--- config.mk ---
export PLATFORM = ihp-sg13g2
export DESIGN_NAME = harmonic_sequencer_flat
export DESIGN_NICKNAME = d
export VERILOG_FILES = /design/src/rtl/harmonic_sequencer_pkg.sv /design/src/rtl/harmonic_sequencer_if.sv /design/src/rtl/harmonic_sequencer_tick_timer.sv /design/src/rtl/harmonic_sequencer.sv /design/src/flat_wrapper.sv
export SDC_FILE = /design/constraint.sdc
export NUM_CORES = 1
export LEC_CHECK = 0
export ABC_AREA = 1
export ABC_CLOCK_PERIOD_IN_PS = 1300
export BUFFER_PORTS_ARGS = -buffer_cell sg13g2_buf_2
export CAP_MARGIN = 20
export CORE_UTILIZATION = 34
export DETAILED_ROUTE_END_ITERATION = 8
export HOLD_SLACK_MARGIN = 0.03
export SYNTH_ARGS = -nofsm -noshare
export SYNTH_HDL_FRONTEND = slang
export SYNTH_SLANG_ARGS = --single-unit
--- constraint.sdc ---
create_clock -name Main_Clock -period 1.3 [get_ports Main_Clock]
set_input_delay 0.39 -clock Main_Clock [delete_from_list [all_inputs] [get_ports Main_Clock]]
set_output_delay 0.39 -clock Main_Clock [all_outputs]
set_load 0.03 [all_outputs]
--- src/rtl/harmonic_sequencer_pkg.sv ---
// Shared definitions for the harmonic sequencer: default sizing, the FSM state
// encoding and the harmonic-to-group mapping.
package harmonic_sequencer_pkg;

  localparam int DEF_NUM_HARMONICS   = 50;
  localparam int DEF_NUM_GROUPS      = 2;
  localparam int DEF_SAMPLE_INTERVAL = 1000;
  localparam int DEF_HARM_W          = 8;
  localparam int DEF_TIMER_W         = 16;

  typedef enum logic [3:0] {
    ST_INIT       = 4'd0,
    ST_SCALE      = 4'd1,
    ST_SCALE_WAIT = 4'd2,
    ST_ADD_START  = 4'd3,
    ST_ADD_WAIT   = 4'd4,
    ST_NEXT       = 4'd5,
    ST_DONE       = 4'd6,
    ST_WAIT_TICK  = 4'd7
  } state_e;

  // Harmonics are dealt round-robin over the adder/scaler groups.
  function automatic int unsigned harm_group(input int unsigned harmonic,
                                             input int unsigned num_groups);
    return harmonic % num_groups;
  endfunction

endpackage

--- src/rtl/harmonic_sequencer_if.sv ---
// Control bus between the harmonic sequencer and its lookup, scaler, adder and
// DAC neighbours. The sequencer sits on the master side.
interface harmonic_sequencer_if
  import harmonic_sequencer_pkg::*;
#(
  parameter int NUM_GROUPS = DEF_NUM_GROUPS,
  parameter int HARM_W     = DEF_HARM_W
);

  logic [HARM_W-1:0]     i_Harmonic_Count;
  logic [NUM_GROUPS-1:0] i_Mute;
  logic                  i_Sample_Ready;
  logic                  i_Freq_Too_High;
  logic [NUM_GROUPS-1:0] i_Scaler_Ready;

  logic [HARM_W-1:0]     o_Harmonic;
  logic                  o_Next_Sample;
  logic [NUM_GROUPS-1:0] o_Scaler_Start;
  logic                  o_Scaler_Reset;
  logic [NUM_GROUPS-1:0] o_Adder_Start;
  logic                  o_Adder_Clear;
  logic                  o_Latch;
  logic                  o_DAC_Send;
  logic                  o_Overrun;
  logic                  o_Busy;

  modport master (
    input  i_Harmonic_Count, i_Mute, i_Sample_Ready, i_Freq_Too_High, i_Scaler_Ready,
    output o_Harmonic, o_Next_Sample, o_Scaler_Start, o_Scaler_Reset, o_Adder_Start,
           o_Adder_Clear, o_Latch, o_DAC_Send, o_Overrun, o_Busy
  );

  modport slave (
    output i_Harmonic_Count, i_Mute, i_Sample_Ready, i_Freq_Too_High, i_Scaler_Ready,
    input  o_Harmonic, o_Next_Sample, o_Scaler_Start, o_Scaler_Reset, o_Adder_Start,
           o_Adder_Clear, o_Latch, o_DAC_Send, o_Overrun, o_Busy
  );

endinterface

--- src/rtl/harmonic_sequencer_tick_timer.sv ---
// Free-running output sample timer; o_Tick is high for the single cycle in
// which the count sits on its last value.
module sample_tick_timer
  import harmonic_sequencer_pkg::*;
#(
  parameter int SAMPLE_INTERVAL = DEF_SAMPLE_INTERVAL,
  parameter int TIMER_W         = DEF_TIMER_W
) (
  input  logic Main_Clock,
  input  logic Reset,
  output logic o_Tick
);

  localparam logic [TIMER_W-1:0] LAST_COUNT = TIMER_W'(SAMPLE_INTERVAL - 1);

  logic [TIMER_W-1:0] r_timer;

  always_ff @(posedge Main_Clock) begin
    if (Reset) begin
      r_timer <= '0;
    end else if (r_timer == LAST_COUNT) begin
      r_timer <= '0;
    end else begin
      r_timer <= r_timer + 1'b1;
    end
  end

  assign o_Tick = (r_timer == LAST_COUNT);

endmodule

--- src/rtl/harmonic_sequencer.sv ---
// Frame sequencer: walks harmonics 0..L-1 through the scaler/adder groups,
// then latches the totals and hands them to the DAC on the next sample tick.
module harmonic_sequencer
  import harmonic_sequencer_pkg::*;
#(
  parameter int NUM_HARMONICS   = DEF_NUM_HARMONICS,
  parameter int NUM_GROUPS      = DEF_NUM_GROUPS,
  parameter int SAMPLE_INTERVAL = DEF_SAMPLE_INTERVAL,
  parameter int HARM_W          = DEF_HARM_W,
  parameter int TIMER_W         = DEF_TIMER_W
) (
  input  logic                 Main_Clock,
  input  logic                 Reset,
  harmonic_sequencer_if.master bus
);

  localparam logic [HARM_W-1:0] MAX_HARM  = HARM_W'(NUM_HARMONICS);
  localparam logic [HARM_W:0]   GROUPS_WX = (HARM_W + 1)'(NUM_GROUPS);

  state_e                r_state;
  logic [HARM_W-1:0]     r_harmonic;
  logic [HARM_W-1:0]     r_limit;
  logic [NUM_GROUPS-1:0] r_scaler_start;
  logic [NUM_GROUPS-1:0] r_adder_start;
  logic                  r_next_sample;
  logic                  r_scaler_reset;
  logic                  r_adder_clear;
  logic                  r_latch;
  logic                  r_dac_send;
  logic                  r_overrun;
  logic                  r_busy;

  logic                  w_tick;
  logic [HARM_W:0]       w_harm_inc;
  logic [HARM_W-1:0]     w_limit;
  int unsigned           w_cur_group;
  int unsigned           w_inc_group;
  logic [NUM_GROUPS-1:0] w_cur_onehot;
  logic [NUM_GROUPS-1:0] w_inc_onehot;

  sample_tick_timer #(
    .SAMPLE_INTERVAL (SAMPLE_INTERVAL),
    .TIMER_W         (TIMER_W)
  ) u_tick_timer (
    .Main_Clock (Main_Clock),
    .Reset      (Reset),
    .o_Tick     (w_tick)
  );

  // One extra bit so the index+1 compare never wraps.
  assign w_harm_inc  = {1'b0, r_harmonic} + 1'b1;
  assign w_cur_group = harm_group(32'(r_harmonic), NUM_GROUPS);
  assign w_inc_group = harm_group(32'(w_harm_inc), NUM_GROUPS);

  for (genvar gi = 0; gi < NUM_GROUPS; gi++) begin : g_group
    assign w_cur_onehot[gi] = (w_cur_group == unsigned'(gi));
    assign w_inc_onehot[gi] = (w_inc_group == unsigned'(gi));
  end

  always_comb begin
    w_limit = bus.i_Harmonic_Count;
    if (bus.i_Harmonic_Count == '0) begin
      w_limit = HARM_W'(1);
    end else if (bus.i_Harmonic_Count > MAX_HARM) begin
      w_limit = MAX_HARM;
    end
  end

  always_ff @(posedge Main_Clock) begin
    if (Reset) begin
      r_state        <= ST_INIT;
      r_harmonic     <= '0;
      r_limit        <= HARM_W'(1);
      r_scaler_start <= '0;
      r_adder_start  <= '0;
      r_next_sample  <= 1'b0;
      r_scaler_reset <= 1'b0;
      r_adder_clear  <= 1'b0;
      r_latch        <= 1'b0;
      r_dac_send     <= 1'b0;
      r_overrun      <= 1'b0;
      r_busy         <= 1'b0;
    end else begin
      r_scaler_start <= '0;
      r_adder_start  <= '0;
      r_next_sample  <= 1'b0;
      r_scaler_reset <= 1'b0;
      r_adder_clear  <= 1'b0;
      r_latch        <= 1'b0;
      r_dac_send     <= 1'b0;
      r_overrun      <= w_tick && (r_state != ST_WAIT_TICK);
      r_busy         <= 1'b1;

      case (r_state)
        ST_INIT: begin
          r_harmonic <= '0;
          r_limit    <= w_limit;
          r_state    <= ST_ADD_START;
        end
        ST_SCALE: begin
          r_state <= ST_SCALE_WAIT;
        end
        ST_SCALE_WAIT: begin
          if (|(bus.i_Scaler_Ready & w_cur_onehot)) begin
            r_state <= ST_ADD_START;
          end
        end
        ST_ADD_START: begin
          if (bus.i_Sample_Ready) begin
            r_adder_start <= w_cur_onehot & ~bus.i_Mute;
            r_state       <= ST_ADD_WAIT;
          end
        end
        ST_ADD_WAIT: begin
          r_state <= ST_NEXT;
        end
        ST_NEXT: begin
          r_harmonic    <= w_harm_inc[HARM_W-1:0];
          r_next_sample <= 1'b1;
          if ((w_harm_inc >= {1'b0, r_limit}) || bus.i_Freq_Too_High) begin
            r_state <= ST_DONE;
            r_latch <= 1'b1;
          end else if (w_harm_inc >= GROUPS_WX) begin
            // Later harmonics of a group need the scaler stepped first.
            r_state        <= ST_SCALE;
            r_scaler_start <= w_inc_onehot;
          end else begin
            r_state <= ST_ADD_START;
          end
        end
        ST_DONE: begin
          r_adder_clear <= 1'b1;
          r_busy        <= 1'b0;
          r_state       <= ST_WAIT_TICK;
        end
        ST_WAIT_TICK: begin
          r_busy <= 1'b0;
          if (w_tick) begin
            r_dac_send     <= 1'b1;
            r_scaler_reset <= 1'b1;
            r_next_sample  <= 1'b1;
            r_busy         <= 1'b1;
            r_state        <= ST_INIT;
          end
        end
        default: begin
          r_state <= ST_INIT;
        end
      endcase
    end
  end

  assign bus.o_Harmonic     = r_harmonic;
  assign bus.o_Next_Sample  = r_next_sample;
  assign bus.o_Scaler_Start = r_scaler_start;
  assign bus.o_Scaler_Reset = r_scaler_reset;
  assign bus.o_Adder_Start  = r_adder_start;
  assign bus.o_Adder_Clear  = r_adder_clear;
  assign bus.o_Latch        = r_latch;
  assign bus.o_DAC_Send     = r_dac_send;
  assign bus.o_Overrun      = r_overrun;
  assign bus.o_Busy         = r_busy;

endmodule

--- src/flat_wrapper.sv ---
// flat-port wrapper written by rule: the top's interface ports become plain ports
module harmonic_sequencer_flat import harmonic_sequencer_pkg::*;
#(
  parameter int NUM_HARMONICS   = DEF_NUM_HARMONICS,
  parameter int NUM_GROUPS      = DEF_NUM_GROUPS,
  parameter int SAMPLE_INTERVAL = DEF_SAMPLE_INTERVAL,
  parameter int HARM_W          = DEF_HARM_W,
  parameter int TIMER_W         = DEF_TIMER_W
)
  (Main_Clock, Reset, bus_i_Harmonic_Count, bus_i_Mute, bus_i_Sample_Ready, bus_i_Freq_Too_High, bus_i_Scaler_Ready, bus_o_Harmonic, bus_o_Next_Sample, bus_o_Scaler_Start, bus_o_Scaler_Reset, bus_o_Adder_Start, bus_o_Adder_Clear, bus_o_Latch, bus_o_DAC_Send, bus_o_Overrun, bus_o_Busy);
  harmonic_sequencer_if #(.NUM_GROUPS(NUM_GROUPS), .HARM_W(HARM_W)) bus_i ();
  input  logic Main_Clock;
  input  logic Reset;
  input wire logic [$bits(bus_i.i_Harmonic_Count)-1:0] bus_i_Harmonic_Count;
  input wire logic [$bits(bus_i.i_Mute)-1:0] bus_i_Mute;
  input wire logic [$bits(bus_i.i_Sample_Ready)-1:0] bus_i_Sample_Ready;
  input wire logic [$bits(bus_i.i_Freq_Too_High)-1:0] bus_i_Freq_Too_High;
  input wire logic [$bits(bus_i.i_Scaler_Ready)-1:0] bus_i_Scaler_Ready;
  output wire logic [$bits(bus_i.o_Harmonic)-1:0] bus_o_Harmonic;
  output wire logic [$bits(bus_i.o_Next_Sample)-1:0] bus_o_Next_Sample;
  output wire logic [$bits(bus_i.o_Scaler_Start)-1:0] bus_o_Scaler_Start;
  output wire logic [$bits(bus_i.o_Scaler_Reset)-1:0] bus_o_Scaler_Reset;
  output wire logic [$bits(bus_i.o_Adder_Start)-1:0] bus_o_Adder_Start;
  output wire logic [$bits(bus_i.o_Adder_Clear)-1:0] bus_o_Adder_Clear;
  output wire logic [$bits(bus_i.o_Latch)-1:0] bus_o_Latch;
  output wire logic [$bits(bus_i.o_DAC_Send)-1:0] bus_o_DAC_Send;
  output wire logic [$bits(bus_i.o_Overrun)-1:0] bus_o_Overrun;
  output wire logic [$bits(bus_i.o_Busy)-1:0] bus_o_Busy;
  assign bus_i.i_Harmonic_Count = bus_i_Harmonic_Count;
  assign bus_i.i_Mute = bus_i_Mute;
  assign bus_i.i_Sample_Ready = bus_i_Sample_Ready;
  assign bus_i.i_Freq_Too_High = bus_i_Freq_Too_High;
  assign bus_i.i_Scaler_Ready = bus_i_Scaler_Ready;
  assign bus_o_Harmonic = bus_i.o_Harmonic;
  assign bus_o_Next_Sample = bus_i.o_Next_Sample;
  assign bus_o_Scaler_Start = bus_i.o_Scaler_Start;
  assign bus_o_Scaler_Reset = bus_i.o_Scaler_Reset;
  assign bus_o_Adder_Start = bus_i.o_Adder_Start;
  assign bus_o_Adder_Clear = bus_i.o_Adder_Clear;
  assign bus_o_Latch = bus_i.o_Latch;
  assign bus_o_DAC_Send = bus_i.o_DAC_Send;
  assign bus_o_Overrun = bus_i.o_Overrun;
  assign bus_o_Busy = bus_i.o_Busy;
  harmonic_sequencer #(.NUM_HARMONICS(NUM_HARMONICS), .NUM_GROUPS(NUM_GROUPS), .SAMPLE_INTERVAL(SAMPLE_INTERVAL), .HARM_W(HARM_W), .TIMER_W(TIMER_W)) u_core (.Main_Clock(Main_Clock), .Reset(Reset), .bus(bus_i));
endmodule
Word-level counts from Yosys, hierarchy flattened
Index checks and enable logic that the tools add are counted.
{"block": "classes", "addsub": 2, "order_cmp": 3, "eq_ne": 12, "mux": 14, "n_bitwise": 8, "reduce_logical": 14}
{"op": "$logic_not A32 Y1", "count": 2}
{"op": "$pmux W4 S8", "count": 1}
{"op": "$add A16 B1 Y16 const B", "count": 1}
{"op": "$eq A16 B10 Y1 const B", "count": 1}
{"op": "$eq A4 B3 Y1 const B", "count": 4}
{"op": "$mux W4", "count": 4}
{"op": "$mux W8", "count": 2}
{"op": "$pmux W8 S2", "count": 1}
{"op": "$add A8 B1 Y9 const B", "count": 1}
{"op": "$ge A9 B2 Y1 const B", "count": 1}
{"op": "$ge A9 B8 Y1", "count": 1}
{"op": "$eq A4 B2 Y1 const B", "count": 2}
{"op": "$gt A8 B6 Y1 const B", "count": 1}
{"op": "$logic_not A8 Y1", "count": 1}
{"op": "$reduce_or A2 Y1", "count": 4}
{"op": "$not A1 Y1", "count": 5}
{"op": "$and A2 B2 Y2", "count": 2}
{"op": "$eq A4 B1 Y1 const B", "count": 1}
{"op": "$logic_not A4 Y1", "count": 1}
{"op": "$ne A2 B1 Y1 const B", "count": 2}
{"op": "$ne A4 B3 Y1 const B", "count": 1}
{"op": "$pmux W1 S2", "count": 2}
{"op": "$reduce_or A4 Y1", "count": 1}
{"op": "$mux W1", "count": 3}
{"op": "other kinds (8)", "count": 8}
{"block": "totals", "reg_bits": 46, "input_bits": 16, "output_inout_bits": 19, "wordCells": 65}

Depth between registers and ports, before layout
Gate-level depths: netlist of run 1.
{"block": "logic_depth", "depth_word": 5, "ltp_mapped": 14, "ltp_nobuf": 13}

Modules after synthesis
Synthesis of run 1 repeated with hierarchy kept, for this count alone.
{"block": "hier_totals", "cells_unflattened": 275, "area_unflattened_um2": 4044.2}
{"mod": "harmonic_sequencer", "n_inst": 1, "cells_each": 184, "area_per_inst_um2": 2650.8, "seq_area_each_um2": 1322.7}
{"mod": "sample_tick_timer", "n_inst": 1, "cells_each": 91, "area_per_inst_um2": 1393.5, "seq_area_each_um2": 783.8}

Least setup slack after synthesis of run 1
Ideal clock, no wire load.
{"block": "synth_timing", "path_type": "register -> register", "start": "register u_core.r_harmonic[1], in the netlist u_core.bus.o_Harmonic[1]", "end": "register u_core.r_scaler_start[0], in the netlist u_core.bus.o_Scaler_Start[0]", "setup_ps": 123, "arrival_time_ps": 1244, "t_required_ps": 1177, "slack_ps": -68, "stages_incl_launch_ff": 11, "path_buffers": 0, "synth_period_minus_slack_ps": 1368, "path_cell_list": "dfrbpq_1 -> nand3_1 -> nor2_2 -> nand4_1 -> nand2_2 -> nand2_2 -> nor2_2 -> nand2_2 -> inv_2 -> nand3_1 -> nor2_1"}
{"block": "synth_between", "elab_chain_len": 4, "word_cells_on_any_way": 6, "cone_classes": "add/sub (1); order compare (2); bitwise (1); reduce/logical (2)"}
{"element": "start, declared", "line_no": "harmonic_sequencer.sv:21", "text": "logic [HARM_W-1:0] r_harmonic;"}
{"element": "start signal, assigned", "line_no": "harmonic_sequencer.sv:118", "text": "r_harmonic <= w_harm_inc[HARM_W-1:0];"}
{"element": "$add A8 B1 Y9 *", "line_no": "harmonic_sequencer.sv:51", "text": "assign w_harm_inc = {1'b0, r_harmonic} + 1'b1;"}
{"element": "$ge A9 B8 Y1 / $ge A9 B2 Y1 (equally long branches)", "line_no": "harmonic_sequencer.sv:120, harmonic_sequencer.sv:123"}
{"element": "$logic_or A1 B1 Y1 / $not A1 Y1 (equally long branches)"}
{"element": "$reduce_or A4 Y1 (no line) *"}
{"element": "end signal, assigned", "line_no": "harmonic_sequencer.sv:126", "text": "r_scaler_start <= w_inc_onehot;"}
{"element": "end, declared", "line_no": "harmonic_sequencer.sv:23", "text": "logic [NUM_GROUPS-1:0] r_scaler_start;"}
Mark *: on every way between the ends. The rest lies on a longest branch, timed or not.
A chain may end at the register's enable or synchronous reset.

Final worst setup path of run 1
{"block": "layout_timing", "start": "register u_core.r_harmonic[0], in the netlist u_core.bus.o_Harmonic[0]", "end": "register u_core.r_scaler_start[1], in the netlist u_core.bus.o_Scaler_Start[1]"}
{"block": "layout_between", "elab_chain_len": 4, "word_cells_on_any_way": 6, "cone_classes": "add/sub (1); order compare (2); bitwise (1); reduce/logical (2)"}
{"element": "$add A8 B1 Y9 *", "line_no": "harmonic_sequencer.sv:51"}
{"element": "$ge A9 B8 Y1 / $ge A9 B2 Y1 (equally long branches)", "line_no": "harmonic_sequencer.sv:120, harmonic_sequencer.sv:123"}
{"element": "$logic_or A1 B1 Y1 / $not A1 Y1 (equally long branches)"}
{"element": "$reduce_or A4 Y1 (no line)"}
Marked as above.

==> results.tsv, run 1 <==
metric	value	unit
outcome	complete, no violations	
max_slew_margin	0.901	
hold_buffers	0	
cts_tree	done	
crit_cells	11	
synth_top_area_share	0.521	
clkPwrFrac	0.214	
dpl.cell_count	363	
synthFlopType	dfrbpq_1	
critPathLaunchType	flop	
via_count	1924	
ys_warn_count	1	
die_h	144	um
dp_hpwl	5180	um
n_antenna_cell	0	
hold_path_class	in -> reg	
ir_worst_vdd	6.98	mV
cp_cell_sequence	nand3_1, nor2_2, buf_1, xnor2_1, nor2_1, a21oi_1, nand2_2, nand2_2, inv_2, nand3_1, nor2_1	
holdPathStages	2	
netlist_area	4040	um2
cpPeakStageDelay	0.21	ns
core	11500	um2
fin_cells	392	
wl_per_cell	16.9	um
setup_tns	0	ns
avgViaCountPerCell	4.91	
reg2regPathDepth	11	
hold_violations	0	
crit_required	1.41	ns
dieArea	20800	um2
skew	0.00408	ns
drv_fanout	0	
drtPass1Iterations	4	
synth_top_cell_by_area	dfrbpq_1	
chipWidth	144	um
drc	0	
path_buf_inv	2	
switching_power	444	uW
finalCriticalPeriod	1.20	ns
min_period_over_period	0.926	
ys_seq_elements	43	
clock_sinks	43	
power.density	523	nW/um2
grt_pass1_wl	11000	um
fill_cells	756	
clk_latency	0.23	ns
ctsHtreeMaxLevel	3	
cp_max_fo	4	
synth.area.top_cells	dfrbpq_1 52%, nand2_1 8.1%, nor2_1 6.8%, a21oi_1 4.9%, inv_1 4.3%	
final_nets	405	
antenna_found_initial	0	
area_growth	24.1	%
p_leak	412	nW
holdWs	0.276	ns
rsz0062_at_grt	yes	
clock-root-buffer	buf_4	
ys_types	25	
place.gp.congestion	0.498	
drv_cap	0	
ios	35	
place_area	4710	um2
grt_pass1_vias	1977	
ys_seq_area_frac	0.521	
dp_slack	-0.00298	ns
p_int	2.18	mW
worstMarginPinSlew	0.247	ns
utilization	0.437	
p_comb_frac	0.075	
endpoint_kind	flop	
cts_buffer_depth	2	
rows	28	
syn_inst	276	
cpMaxStageDelayCell	dfrbpq_2	
post-synth-top-count-cell	nand2_1	
ant_nets	0	
grtUsageTotal	0.0461	
io_buffers	34	
setup_slack	0.0963	ns
synth_common_cells	45 x nand2_1, 43 x dfrbpq_1, 38 x nor2_1	
grt_overflow	0	
critPathKind	reg -> reg	
path_clk_slew	0.04	ns
syn_area_per_cell	14.7	um2
worst_ep_arrival_time	1.31	ns
grt_max_degree	9	
drt_iter0_drc	66	
fmax	831	MHz
final_area	5020	um2
drive_above_1_share	0.179	
crit_family	simple AND/OR/NAND/NOR gates	
routed_wl	6630	um
start_util	0.352	
seqPwrFrac	0.711	
slew_violations	0	
p_total	2.63	mW
tap_cells	0	
numCtsBuffers	9	
power.share.switching	0.169	
setup_viol	0	
==> worst paths after layout <==
path / startpoint / end / slack, ns
setup / recovery: u_core.bus.o_Harmonic[0] / u_core.bus.o_Scaler_Start[1] / 0.1
setup reg to reg: u_core.bus.o_Harmonic[0] / u_core.bus.o_Scaler_Start[1] / 0.1
hold reg to reg: u_core.u_tick_timer.r_timer[9] / u_core.u_tick_timer.r_timer[9] / 0.31
hold / removal: bus_i_Mute[1] / u_core.bus.o_Adder_Start[1] / 0.28
==> cell type report <==
cell class              instances  area, um2  area share
clock buffers                   9        131      0.0260
clock inverters                 5       27.2     0.00542
inverters                      33        181      0.0361
multi-input cells             193       1710       0.340
flip-flops and latches         43       2120       0.422
tie cells                      43        312      0.0622
repair buffers                 66        546       0.109
==> power by group through the flow <==
stage | clock, mW | combinational, mW | sequential [mW]
after global placement | 0 | 0.186 | 1.89
after CTS | 0.591 | 0.191 | 1.86
after detailed placement | 0 | 0.189 | 1.89
after global routing | 0.653 | 0.227 | 1.87
after floorplan | 0 | 0.131 | 1.89
final | 0.562 | 0.198 | 1.87
==> repair_timing <==
item                                    in CTS  in global routing
endpoints found under the setup margin       3                 21
pin swaps                                    0                 11
setup buffers                                0                 15
gates resized for setup                      2                 13
==> routing by layer <==
metal	routed length (um)	vias up	track usage	part of all wire
Metal5	0	-	0	0
Metal4	146	0	0	0.022
Metal3	2950	28	0.0774	0.45
Metal2	3530	782	0.111	0.53
Metal1	-	1114	-	-
==> cells by family after synthesis <==
kind of cell | synth area share
buffers and inverters | 0.0655
AND/OR/NAND/NOR | 0.315
flip-flops | 0.521
XOR/XNOR | 0.0179
other | 0.00179
AO/OA/AOI/OAI | 0.0785
==> flip-flops by register name, indices dropped and copies added (netlist names), 2 cells and up <==
name / count
u_core.bus.o_Scaler_Start: 2
u_core.r_limit: 6
u_core.r_state: 3
u_core.bus.o_Adder_Start: 2
u_core.bus.o_Harmonic: 8
u_core.u_tick_timer.r_timer: 16
==> cells in the final DEF, fill, tap and decap left out <==
cell type and n:
nor4_1 2, and2_1 1, tiehi 43, nor2_1 36
inv_2 1, nand3b_1 1, nor3_1 19, nand3_1 17
nand2_2 9, o21ai_1 13, nor2b_2 4, buf_4 9
nor2b_1 5, dfrbpq_2 6, xnor2_1 5, buf_2 37
inv_1 37, nand4_1 4, a21oi_1 22, and3_1 3
dfrbpq_1 37, nand2_1 39, nor2_2 4, or2_1 1
buf_1 29, nand2b_1 8
No activity file was read; power rests on OpenSTA's default activity.
==> run 2, diff against run 1 <==
CORE_UTILIZATION = 41   (was 34)
==> results.tsv, run 2 (synthesis results as in run 1) <==
metric	value	unit
wirelength_metal2	3670	um
p_comb_frac	0.077	
dp_hpwl	5060	um
endpoint_kind	flop	
path_clk_slew	0.05	ns
fmax	795	MHz
io_buffers	34	
max_slew_margin	0.910	
dp_slack	-0.0294	ns
p_total	2.63	mW
grtUsageTotal	0.0514	
finalCriticalPeriod	1.26	ns
holdWs	0.277	ns
crit_cells	11	
avgViaCountPerCell	4.86	
cp_max_fo	5	
slew_violations	0	
hold_buffers	0	
power.share.switching	0.171	
n_antenna_cell	0	
worst_ep_arrival_time	1.36	ns
ant_nets	0	
area_growth	26.8	%
final_nets	413	
crit_family	simple AND/OR/NAND/NOR gates	
rsz0062_at_grt	yes	
die_h	134	um
clk_latency	0.22	ns
dieArea	18000	um2
wl_metal4	52	um
hold_path_class	in -> reg	
clkPwrFrac	0.215	
setup_slack	0.0420	ns
tap_cells	0	
grt_max_degree	9	
numCtsBuffers	9	
max_flop_register	u_core.u_tick_timer.r_timer	
power.density	514	nW/um2
multi_input_area	1750	um2
drive_above_1_share	0.198	
drtPass1Iterations	4	
final_common_cell	tiehi	
ctsHtreeMaxLevel	3	
grt_overflow	0	
grt_pass1_vias	1965	
ir_worst_vdd	5.08	mV
clock-root-buffer	buf_4	
cpPeakStageDelay	0.21	ns
clock_sinks	43	
hold_violations	0	
routed.top_layer	Metal4	
cts_tree	done	
path_buf_inv	2	
skew	0.00403	ns
worstMarginPinSlew	0.226	ns
drc	0	
antenna_found_initial	0	
layout_common_cells	43 x tiehi, 40 x buf_2, 39 x nand2_1	
wl_metal3	3130	um
holdPathStages	2	
p_leak	280	nW
drv_fanout	0	
via_count	1945	
place_area	4700	um2
ios	35	
drv_cap	0	
place.gp.congestion	0.511	
critPathLaunchType	flop	
rows	25	
p_int	2.18	mW
final_area	5130	um2
crit_required	1.40	ns
cts_buffer_depth	2	
cpMaxStageDelayCell	dfrbpq_2	
switching_power	452	uW
wl_per_cell	17.1	um
seqPwrFrac	0.708	
reg2regPathDepth	11	
min_period_over_period	0.968	
core	9340	um2
outcome	complete, no violations	
grt_pass1_wl	10600	um
setup_viol	0	
chipWidth	134	um
critPathKind	reg -> reg	
largest_reg_flops	16	
seqCellArea	2120	um2
fill_cells	556	
cp_cell_sequence	nand3_1, buf_2, xnor2_1, nand2b_1, nor2b_1, nand2_1, nand2_2, nand2_2, inv_2, nand3_1, nor2_1	
start_util	0.433	
drt_iter0_drc	86	
routed_wl	6840	um
-- run 2: stage by stage --
stage                      util  TNS [ns]  instances
after floorplan               -         0        318
after global placement    0.503         0        362
after detailed placement  0.503   -0.0437        362
after CTS                 0.521         0        376
after global routing      0.549    -0.325        400
final                     0.549         0        400
-- run 2: final cells by class --
| class | instances | share of cell area |
|---|---|---|
| Clock buffer | 9 | 0.0255 |
| Clock inverter | 5 | 0.00531 |
| Inverter | 33 | 0.0354 |
| Multi-Input combinational cell | 193 | 0.341 |
| Sequential cell | 43 | 0.413 |
| Tie cell | 43 | 0.0609 |
| Timing Repair Buffer | 74 | 0.119 |
-- run 2: final timing paths --
| path | slack, ns | end | startpoint |
|---|---|---|---|
| worst max-delay path | 0.04 | u_core.bus.o_Scaler_Start[0] | u_core.bus.o_Harmonic[1] |
| worst min-delay path | 0.28 | u_core.bus.o_Adder_Start[0] | bus_i_Mute[0] |
| worst max register to register | 0.04 | u_core.bus.o_Scaler_Start[0] | u_core.bus.o_Harmonic[1] |
| worst min register to register | 0.32 | u_core.u_tick_timer.r_timer[6] | u_core.u_tick_timer.r_timer[6] |
-- run 2: power groups by stage --
stage	registers, mW	logic [mW]	clock network (mW)
global placement	1.89	0.185	0
floorplan	1.89	0.131	0
CTS	1.86	0.189	0.589
global route	1.87	0.228	0.643
finish	1.87	0.202	0.567
detailed placement	1.89	0.188	0
-- run 2: worst register-to-register path, stage delays in order (launching register included) --
cell	delay, ns
dfrbpq_2	0.21
nand3_1	0.14
buf_2	0.12
xnor2_1	0.10
nand2b_1	0.05
nor2b_1	0.10
nand2_1	0.07
nand2_2	0.05
nand2_2	0.06
inv_2	0.04
nand3_1	0.11
nor2_1	0.09
-- run 2: per-layer routing --
layer / GRT usage / vias up
Metal4: 0 / 0
Metal2: 0.121 / 805
Metal5: 0 / -
Metal3: 0.0882 / 14
Metal1: - / 1126
-- run 2: what timing repair did --
| item | CTS | global route |
|---|---|---|
| setup buffers | 0 | 25 |
| endpoints found under the setup margin | 3 | 21 |
| resized for setup | 3 | 22 |
| pin swaps | 0 | 10 |
==> run 3, diff against run 2 <==
ABC_AREA = not set   (was 1)
==> results.tsv, run 3 <==
metric	value	unit
n_antenna_cell	0	
drive_above_1_share	0.147	
hold_buffers	0	
p_comb_frac	0.076	
grt_overflow	0	
ir_worst_vdd	3.57	mV
numCtsBuffers	9	
multi_input_area	2000	um2
max_slew_margin	0.888	
holdPathStages	2	
grtUsageTotal	0.0577	
syn_inst	282	
synthFlopType	dfrbpq_1	
drtPass1Iterations	4	
wl_metal4	235	um
dp_hpwl	6060	um
ant_nets	0	
cp_cell_sequence	nand3_1, buf_2, or2_2, a22oi_1, o21ai_1, o21ai_1, and2_1	
clk_latency	0.23	ns
synth_common_cells	44 x nor2_1, 43 x dfrbpq_1, 19 x a21oi_1, 19 x o21ai_1, 18 x nand2_1	
cpPeakStageDelay	0.24	ns
ys_warn_count	1	
synth.area.top_cells	dfrbpq_1 49%, nor2_1 7.4%, a21oi_1 4.0%, o21ai_1 4.0%, nor3_1 3.3%	
cts_buffer_depth	2	
min_period_over_period	0.976	
netlist_area	4340	um2
crit_start	u_core.bus.o_Harmonic[2]	
fmax	788	MHz
drt_iter0_drc	117	
via_count	2132	
cp_max_fo	7	
critPathMostFrequentCell	o21ai_1	
power.density	494	nW/um2
drv_cap	0	
endpoint_kind	flop	
chipWidth	138	um
clkPwrFrac	0.219	
synth_top_cell_by_area	dfrbpq_1	
avgViaCountPerCell	5.40	
seqPwrFrac	0.705	
ys_seq_elements	43	
post-synth-top-count-cell	nor2_1	
die_h	138	um
worst_ep_arrival_time	1.38	ns
ios	35	
io_buffers	34	
cts_tree	done	
hold_path_class	in -> reg	
clock_sinks	43	
p_leak	313	nW
tap_cells	0	
routed_wl	7800	um
finalCriticalPeriod	1.27	ns
fill_cells	613	
grt_pass1_vias	2100	
p_int	2.17	mW
rsz0062_at_grt	yes	
setup_viol	0	
final_nets	408	
clock-root-buffer	buf_4	
syn_area_per_cell	15.4	um2
grt_max_degree	9	
ys_types	31	
drc	0	
area_growth	21.9	%
critPathLaunchType	flop	
ctsHtreeMaxLevel	3	
wirelength_metal2	4080	um
worstMarginPinSlew	0.282	ns
rows	26	
layout_common_cells	44 x nor2_1, 43 x tiehi, 39 x dfrbpq_1	
max_flop_register	u_core.u_tick_timer.r_timer	
core	10000	um2
crit_required	1.41	ns
switching_power	448	uW
wl_per_cell	19.7	um
slew_violations	0	
place.gp.congestion	0.506	
reg2regPathDepth	7	
power.share.switching	0.171	
holdWs	0.280	ns
seqCellArea	2110	um2
antenna_found_initial	0	
wl_metal3	3480	um
dieArea	19000	um2
outcome	complete, no violations	
grt_pass1_wl	12400	um
start_util	0.432	
critPathKind	reg -> reg	
drv_fanout	0	
path_clk_slew	0.04	ns
worstHoldStart	bus_i_Mute[1]	
setup_tns	0	ns
synth_top_area_share	0.485	
timing.rr.start	u_core.bus.o_Harmonic[2]	
skew	0.00631	ns
utilization	0.527	
largest_reg_flops	16	
ys_seq_area_frac	0.485	
hold_violations	0	
final_common_cell	nor2_1	
cpMaxStageDelayCell	dfrbpq_2	
==> run 3: cell families (layout without fill, tap and decap cells) <==
family | Yosys count | count (layout) | share of synthesized area
AO/OA/AOI/OAI | 53 | 53 | 0.123
other | 1 | 43 | 0.00167
XOR/XNOR | 16 | 16 | 0.0535
flip-flops | 43 | 43 | 0.485
AND/OR/NAND/NOR | 137 | 137 | 0.280
buffers and inverters | 32 | 103 | 0.0564
==> run 3: worst paths after layout <==
| check | endpoint | slack (ns) |
|---|---|---|
| setup / recovery | u_core.bus.o_Latch | 0.03 |
| hold / removal | u_core.bus.o_Adder_Start[1] | 0.28 |
| setup reg to reg | u_core.bus.o_Latch | 0.03 |
| hold reg to reg | u_core.u_tick_timer.r_timer[0] | 0.31 |
==> run 3: worst max-delay path, delay by kind of cell (launching register included) <==
| kind | cells | cell delay (ns) |
|---|---|---|
| AO/OA/AOI/OAI | 3 | 0.42 |
| buffers and inverters | 1 | 0.11 |
| flip-flops | 1 | 0.24 |
| AND/OR/NAND/NOR | 3 | 0.40 |
==> run 3: cell type report <==
cell class              instances  area share
multi-input cells             206       0.378
tie cells                      43      0.0590
clock buffers                   9      0.0247
inverters                      14      0.0144
flip-flops and latches         43       0.399
repair buffers                 75       0.119
clock inverters                 5     0.00514
==> run 3: layer usage <==
metal	vias up	global-route usage	share of wire
Metal2	909	0.141	0.52
Metal5	-	0	0.00064
Metal1	1180	-	-
Metal3	41	0.0940	0.45
Metal4	2	0.00146	0.030
==> run 3: what timing repair did <==
item / in CTS / in global routing
setup endpoints to repair: 0 / 8
setup buffers: 0 / 12
gates resized for setup: 0 / 6
==> run 3: power by group through the flow <==
| stage | Combinational, mW | Sequential (mW) | Clock (mW) |
|---|---|---|---|
| after floorplan | 0.135 | 1.86 | 0 |
| after global placement | 0.190 | 1.87 | 0 |
| after detailed placement | 0.192 | 1.87 | 0 |
| after global routing | 0.225 | 1.84 | 0.674 |
| after CTS | 0.193 | 1.84 | 0.605 |
| final | 0.199 | 1.84 | 0.572 |
==> run 3: through the flow <==
step	std cells	setup slack (ns)	cell area (um2)	power, mW
floorplan	324	0.0142	4650	2.00
global placement	369	0.0906	5010	2.06
detailed placement	369	0.0217	5010	2.06
CTS	383	0.00366	5160	2.64
global route	395	-0.0616	5290	2.74
finish	395	0.0307	5290	2.62
